--- src/rtl/m_mem_ctrl_pkg.sv ---
`default_nettype none
// ============================================================================
// Module      : m_mem_ctrl_pkg
// Description : Shared CPU constants for the M-stage memory controller.
//               Holds the memOp encodings, the FSM state encoding, the bus
//               timeout constant and small op-decoding helpers.
// Revision    : 1.0 - initial release
// ============================================================================
package m_mem_ctrl_pkg;

    // M-stage memory operation encodings; 9-15 decode as "no access"
    localparam logic [3:0] c_op_none = 4'd0;
    localparam logic [3:0] c_op_lw   = 4'd1;
    localparam logic [3:0] c_op_lh   = 4'd2;
    localparam logic [3:0] c_op_lhu  = 4'd3;
    localparam logic [3:0] c_op_lb   = 4'd4;
    localparam logic [3:0] c_op_lbu  = 4'd5;
    localparam logic [3:0] c_op_sw   = 4'd6;
    localparam logic [3:0] c_op_sh   = 4'd7;
    localparam logic [3:0] c_op_sb   = 4'd8;

    // Number of REQ cycles allowed without an ack before the access aborts
    localparam logic [7:0] c_timeout_cycles = 8'd255;

    typedef enum logic [1:0] {
        ST_IDLE = 2'd0,
        ST_REQ  = 2'd1,
        ST_DONE = 2'd2
    } state_e;

    // True for any real load or store (1-8)
    function automatic logic op_is_access(input logic [3:0] op);
        return (op >= c_op_lw) && (op <= c_op_sb);
    endfunction

    // True for sw/sh/sb
    function automatic logic op_is_store(input logic [3:0] op);
        return (op >= c_op_sw) && (op <= c_op_sb);
    endfunction

    // Word accesses need addr[1:0]==0, halfword accesses need addr[0]==0
    function automatic logic op_misaligned(input logic [3:0] op,
                                           input logic [1:0] addr_lo);
        logic mis;
        mis = 1'b0;
        case (op)
            c_op_lw, c_op_sw:           mis = (addr_lo != 2'b00);
            c_op_lh, c_op_lhu, c_op_sh: mis = addr_lo[0];
            default:                    mis = 1'b0;
        endcase
        return mis;
    endfunction

endpackage
`default_nettype wire

--- src/rtl/m_mem_ctrl_ldext.sv ---
`default_nettype none
// ============================================================================
// Module      : m_ldext
// Description : Load extension. Selects the addressed byte/halfword of a bus
//               read word and sign- or zero-extends it to 32 bits.
// Revision    : 1.0 - initial release
// ============================================================================
module m_ldext
    import m_mem_ctrl_pkg::*;
(
    input  logic [3:0]  op,
    input  logic [1:0]  addr_lo,
    input  logic [31:0] word,
    output logic [31:0] data
);

    logic [15:0] w_half;
    logic [7:0]  w_byte;

    // Lane select, then extend according to the load flavour
    always_comb begin
        w_half = addr_lo[1] ? word[31:16] : word[15:0];
        case (addr_lo)
            2'd0:    w_byte = word[7:0];
            2'd1:    w_byte = word[15:8];
            2'd2:    w_byte = word[23:16];
            default: w_byte = word[31:24];
        endcase
        case (op)
            c_op_lh:  data = {{16{w_half[15]}}, w_half};
            c_op_lhu: data = {16'h0000, w_half};
            c_op_lb:  data = {{24{w_byte[7]}}, w_byte};
            c_op_lbu: data = {24'h000000, w_byte};
            default:  data = word;
        endcase
    end

endmodule
`default_nettype wire

--- src/rtl/m_mem_ctrl.sv ---
`default_nettype none
// ============================================================================
// Module      : m_mem_ctrl
// Description : M-stage memory controller. Captures one load/store, runs a
//               req/ack bus handshake with a 255-cycle timeout, stalls the
//               pipeline while the access is outstanding and returns an
//               extended load result with a one-cycle done pulse.
// Revision    : 1.0 - initial release
// ============================================================================
module m_mem_ctrl
    import m_mem_ctrl_pkg::*;
(
    input  logic        clk,
    input  logic        reset,
    input  logic [3:0]  memOp,
    input  logic [31:0] data_addr,
    input  logic [3:0]  data_byteen,
    input  logic [31:0] data_wdata,
    output logic        mem_req,
    output logic        mem_we,
    output logic [31:0] mem_addr,
    output logic [3:0]  mem_byteen,
    output logic [31:0] mem_wdata,
    input  logic        mem_ack,
    input  logic [31:0] mem_rdata,
    output logic        m_stall,
    output logic [31:0] m_rdata,
    output logic        m_done,
    output logic        m_err
);

    state_e      state_q,  state_d;
    logic [7:0]  cnt_q,    cnt_d;
    logic [3:0]  op_q,     op_d;
    logic [31:0] addr_q,   addr_d;
    logic [3:0]  byteen_q, byteen_d;
    logic [31:0] wdata_q,  wdata_d;
    logic [31:0] rdata_q,  rdata_d;
    logic        err_q,    err_d;

    logic [31:0] w_ld_data;

    // Extension runs on the live bus word; the result is latched on ack
    m_ldext u_ldext (
        .op      (op_q),
        .addr_lo (addr_q[1:0]),
        .word    (mem_rdata),
        .data    (w_ld_data)
    );

    // State register and captured access fields
    always_ff @(posedge clk) begin
        if (reset) begin
            state_q  <= ST_IDLE;
            cnt_q    <= 8'd0;
            op_q     <= c_op_none;
            addr_q   <= 32'd0;
            byteen_q <= 4'd0;
            wdata_q  <= 32'd0;
            rdata_q  <= 32'd0;
            err_q    <= 1'b0;
        end else begin
            state_q  <= state_d;
            cnt_q    <= cnt_d;
            op_q     <= op_d;
            addr_q   <= addr_d;
            byteen_q <= byteen_d;
            wdata_q  <= wdata_d;
            rdata_q  <= rdata_d;
            err_q    <= err_d;
        end
    end

    // Next-state logic: capture in IDLE, handshake/timeout in REQ, pulse in DONE
    always_comb begin
        state_d  = state_q;
        cnt_d    = cnt_q;
        op_d     = op_q;
        addr_d   = addr_q;
        byteen_d = byteen_q;
        wdata_d  = wdata_q;
        rdata_d  = rdata_q;
        err_d    = err_q;
        case (state_q)
            ST_IDLE: begin
                if (op_is_access(memOp)) begin
                    op_d     = memOp;
                    addr_d   = data_addr;
                    // Loads present zero enables/data on the bus
                    byteen_d = op_is_store(memOp) ? data_byteen : 4'd0;
                    wdata_d  = op_is_store(memOp) ? data_wdata  : 32'd0;
                    cnt_d    = 8'd0;
                    if (op_misaligned(memOp, data_addr[1:0])) begin
                        err_d   = 1'b1;
                        rdata_d = 32'd0;
                        state_d = ST_DONE;
                    end else begin
                        err_d   = 1'b0;
                        state_d = ST_REQ;
                    end
                end
            end
            ST_REQ: begin
                // An ack in the final allowed cycle still wins over timeout
                if (mem_ack) begin
                    rdata_d = op_is_store(op_q) ? 32'd0 : w_ld_data;
                    err_d   = 1'b0;
                    state_d = ST_DONE;
                end else if (cnt_q == (c_timeout_cycles - 8'd1)) begin
                    rdata_d = 32'd0;
                    err_d   = 1'b1;
                    state_d = ST_DONE;
                end else begin
                    cnt_d = cnt_q + 8'd1;
                end
            end
            ST_DONE: begin
                state_d = ST_IDLE;
            end
            default: begin
                state_d = ST_IDLE;
            end
        endcase
    end

    // Bus and pipeline outputs; bus fields are forced to zero outside REQ
    always_comb begin
        mem_req    = (state_q == ST_REQ);
        mem_we     = mem_req && op_is_store(op_q);
        mem_addr   = mem_req ? {addr_q[31:2], 2'b00} : 32'd0;
        mem_byteen = mem_req ? byteen_q : 4'd0;
        mem_wdata  = mem_req ? wdata_q  : 32'd0;
        m_stall    = ((state_q == ST_IDLE) && op_is_access(memOp)) || mem_req;
        m_done     = (state_q == ST_DONE);
        m_rdata    = rdata_q;
        m_err      = err_q;
    end

endmodule
`default_nettype wire

--- config.mk ---
export PLATFORM = asap7
export DESIGN_NAME = m_mem_ctrl
export DESIGN_NICKNAME = d
export VERILOG_FILES = /design/src/rtl/m_mem_ctrl_pkg.sv /design/src/rtl/m_mem_ctrl_ldext.sv /design/src/rtl/m_mem_ctrl.sv
export SDC_FILE = /design/constraint.sdc
export NUM_CORES = 1
export LEC_CHECK = 0
export BUFFER_PORTS_ARGS = -buffer_cell BUFx2_ASAP7_75t_R
export CAP_MARGIN = 20
export CORE_AREA = 1 1 13.9 14.1
export CORNER = TC
export CTS_CLUSTER_DIAMETER = 15
export DETAILED_ROUTE_END_ITERATION = 6
export DIE_AREA = 0 0 14.9 15.1
export PLACE_DENSITY = 0.79
export SLEW_MARGIN = 25
export SYNTH_ARGS = -nofsm -noshare
export SYNTH_HDL_FRONTEND = slang
export SYNTH_SLANG_ARGS = --single-unit
--- constraint.sdc ---
# times in ps, capacitances in fF
create_clock -name clk -period 380 [get_ports clk]
set_clock_uncertainty 20 [all_clocks]
set_input_delay 76 -clock clk [delete_from_list [all_inputs] [get_ports clk]]
set_output_delay 76 -clock clk [all_outputs]
set_load 0.5 [all_outputs]
==> impl_metrics.py <==
metrics = {
    "outcome": {
        "outcome": "completed",
    },
    "worst_setup_path": {
        "r2r_slack_ps": 52,
        "critPathArrivalTime_ps": 270,
        "path_buf_inv": 2,
        "crit_chain": "NAND2x2 > BUFx10 > NOR2x1 > BUFx2",
        "start_kind": "flip-flop",
        "worstSetupEndpointType": "output port",
        "path_class": "flip-flop to output port",
        "cp_max_fo": 15,
        "cp_slowest_stage_delay_ps": 78,
        "timing.rr.start": "cnt_q[1]",
        "rr_worst_depth": 7,
        "cpLargestDelayFamily": "flip-flops",
        "slowest_stage": "DFFHQNx2",
        "r2r-end": "m_rdata[6]",
        "required_ps": 284,
    },
    "pwr": {
        "ir_drop_v": 0.00387,
        "p_seq_share_pct": 38.3,
        "switchingPower_uw": 332,
        "combPwrFrac_pct": 23.2,
        "intPower_uw": 766,
        "p_leak_uw": 0.0990,
        "p_per_area_nw_per_um2": 10200,
        "swShare_pct": 30.3,
        "power_frac_clock_pct": 38.6,
    },
    "clock_tree": {
        "clock_sinks": 115,
        "htreeDepth": 4,
        "insertion_delay_ps": 85,
        "clk_path_buf_depth": 2,
        "cts-root-buf": "BUFx4",
        "clkTransAtPathRegs_ps": 15,
        "cts_made_buffers": 17,
        "cts_tree": "built",
    },
    "timing": {
        "slew_viol_final": 0,
        "tightestPinTransition_ps": 130,
        "finalCritPeriodShare_pct": 96.2,
        "finalSetupViolCount": 0,
        "max_freq_mhz": 2730,
        "hold_viol": 0,
        "holdWs_ps": 3.93,
        "tns_ps": 0,
        "maxSlewHeadroom_pct": 59.3,
        "period_minus_slack_ps": 366,
        "rsz0062_at_grt": "false",
        "setup_slack_ps": 14.3,
    },
    "detailed_routing": {
        "drc": 0,
        "num_vias": 7018,
        "wl_per_cell_um": 1.97,
        "first_iter_violations": 165,
        "drtAntennaViolNets": 0,
        "dr.pass1.iters": 4,
        "routed_wl_mm": 2.00,
        "avgViaCountPerCell": 6.91,
    },
    "yosys": {
        "yosys-top-cells-area": "DFFHQNx1, AO32x1, OA211x2",
        "synth_cell_types": 31,
        "yosysWarningCount": 1,
        "ys.flop_type": "DFFHQNx1",
        "synth_top_area_cell": "DFFHQNx1",
        "synth_top_area_share_pct": 41.1,
        "syn_avg_cell_area_um2": 0.126,
        "synth_area_um2": 81.5,
        "yosys_register_bits": 115,
        "async_flop_share_pct": 0,
        "syn_inst": 648,
        "ys_seq_area_share_pct": 41.1,
    },
    "hold_path": {
        "hp-start": "mem_rdata[6]",
        "holdCritPathClass": "primary input to flip-flop",
        "holdPathEnd": "m_rdata[6]",
        "holdPathStages": 3,
    },
    "global_route": {
        "overflow": 0,
        "grt_pass1_vias": 6255,
        "grtUsageTotal_pct": 10.4,
        "grt_first_pass_wirelength_mm": 3.02,
        "grt_max_degree": 83,
    },
    "die": {
        "initial_core_util_pct": 49.0,
        "fp.dieH_um": 15.1,
        "die_area_um2": 225,
        "coreArea_um2": 167,
        "std_cell_rows": 48,
        "die_x_um": 14.9,
        "design.portCount": 212,
    },
    "layout": {
        "area_growth_pct": 32.7,
        "utilization_pct": 65.0,
        "drive_gt1_share_pct": 46.8,
        "num_antenna_cells": 0,
        "fillers": 818,
        "final_nets": 1013,
    },
    "placement": {
        "io_buffers": 209,
        "dpl.hpwl_mm": 1.39,
        "preCtsSetupSlack_ps": 32.8,
        "place.gp.congestion": 0.582,
    },
    "flow_run": {
        "cap_violations": 0,
    },
}
how the worst max path moves through the flow:
stage	endpoint	slack [ps]	cells past startpoint	start
after detailed placement	op_q[3]	33	7	memOp[1]
after global routing	mem_we	3	4	op_q[3]
after floorplan	m_rdata[2]	49	9	memOp[1]
final	mem_addr[29]	14	4	state_q[1]
after global placement	op_q[3]	36	7	memOp[1]
after CTS	mem_byteen[1]	7	3	state_q[1]
what timing repair did:
item                                    CTS  global route
endpoints found under the setup margin   67            61
resized for setup                        13             3
hold buffers                             37            29
setup buffers                             0             1
endpoints found under the hold margin    39            29
cloned                                    1             0
cell families (layout without fill, tap and decap cells):
kind of cell	after synthesis	after routing	share of synthesized area [%]
and+or+nand+nor	166	166	18.5
other	1	2	0.0536
DFF	115	115	41.1
xor gates and xnor gates	3	3	0.608
AOI/OAI and AO/OA	199	199	28.7
buffers and inverters	164	434	11.1
power by group through the flow:
stage                     logic, uW  clock network, uW  registers (uW)
final                           254                424             421
after global routing            266                439             422
after CTS                       247                427             421
after detailed placement        237                  0             432
after global placement          236                  0             432
after floorplan                 189                  0             431
metrics by stage:
| stage | total power, uW | std cells | cell area [um^2] |
|---|---|---|---|
| floorplan | 620 | 649 | 81.6 |
| global placement | 668 | 915 | 97.1 |
| detailed placement | 668 | 915 | 97.1 |
| CTS | 1100 | 985 | 106 |
| global route | 1130 | 1015 | 108 |
| finish | 1100 | 1015 | 108 |
cell usage after synthesis (19+ instances only):
master      n
OAI22x1    24
OA21x2     19
DFFHQNx1  115
OA211x2    43
BUFx2      49
AND3x1     46
NOR2x1     31
AND2x2     23
INVx1     110
NAND2x1    40
AO32x1     48
AO21x1     36
per-layer routing:
| layer | vias up | global-route usage, % | wire length [um] |
|---|---|---|---|
| M1 | 2763 | - | - |
| M2 | 3573 | 22.4 | 696 |
| M3 | 571 | 19.0 | 911 |
| M4 | 111 | 6.38 | 303 |
| M5 | 0 | 3.54 | 92 |
| M6 | 0 | 0 | 0 |
| M7 | - | 0 | 0 |
flip-flops by register name, indices dropped and copies added, names as in the netlist:
name and count:
addr_q 32, byteen_q 4, cnt_q 8, m_err 1
m_rdata 32, op_q 4, state_q 2, wdata_q 32
area by class of cell:
class	count	area, um^2	area share (%)
inverter	110	4.84	4.47
clock inverter	13	1.79	1.66
tap	96	2.80	2.59
sequential	115	33.5	31.0
clock buffer	19	4.01	3.70
timing repair buffer	292	22.2	20.5
tie	2	0.0875	0.0808
multi-input combinational	368	39.0	36.0
layout by cell type (no fill, tap or decap), types with 2 or more instances in the layout:
cell type and instances:
DFFHQNx1 114, OR4x1 5, OAI21x1 9, CKINVDCx5p33 2
AO32x1 48, OA21x2 19, NOR3x1 2, OR2x2 8
NAND2x1 39, AOI221x1 2, AND4x1 3, AO222x2 5
BUFx2 275, INVx2 2, OA211x2 43, NOR2x1 31
INVx3 3, OR3x1 6, NAND2x2 2, INVx1 108
BUFx6f 7, BUFx10 19, AOI22x1 9, INVx6 5
OAI22x1 24, AO21x1 36, AOI21x1 3, TIELOx1 2
INVx5 2, BUFx3 8, AND2x2 23, AND3x1 46
worst min-delay path, stage by stage:
cell and delay [ps]:
BUFx2 18, AOI221x1 16, OAI22x1 9
(Power assumes the default switching activity.)
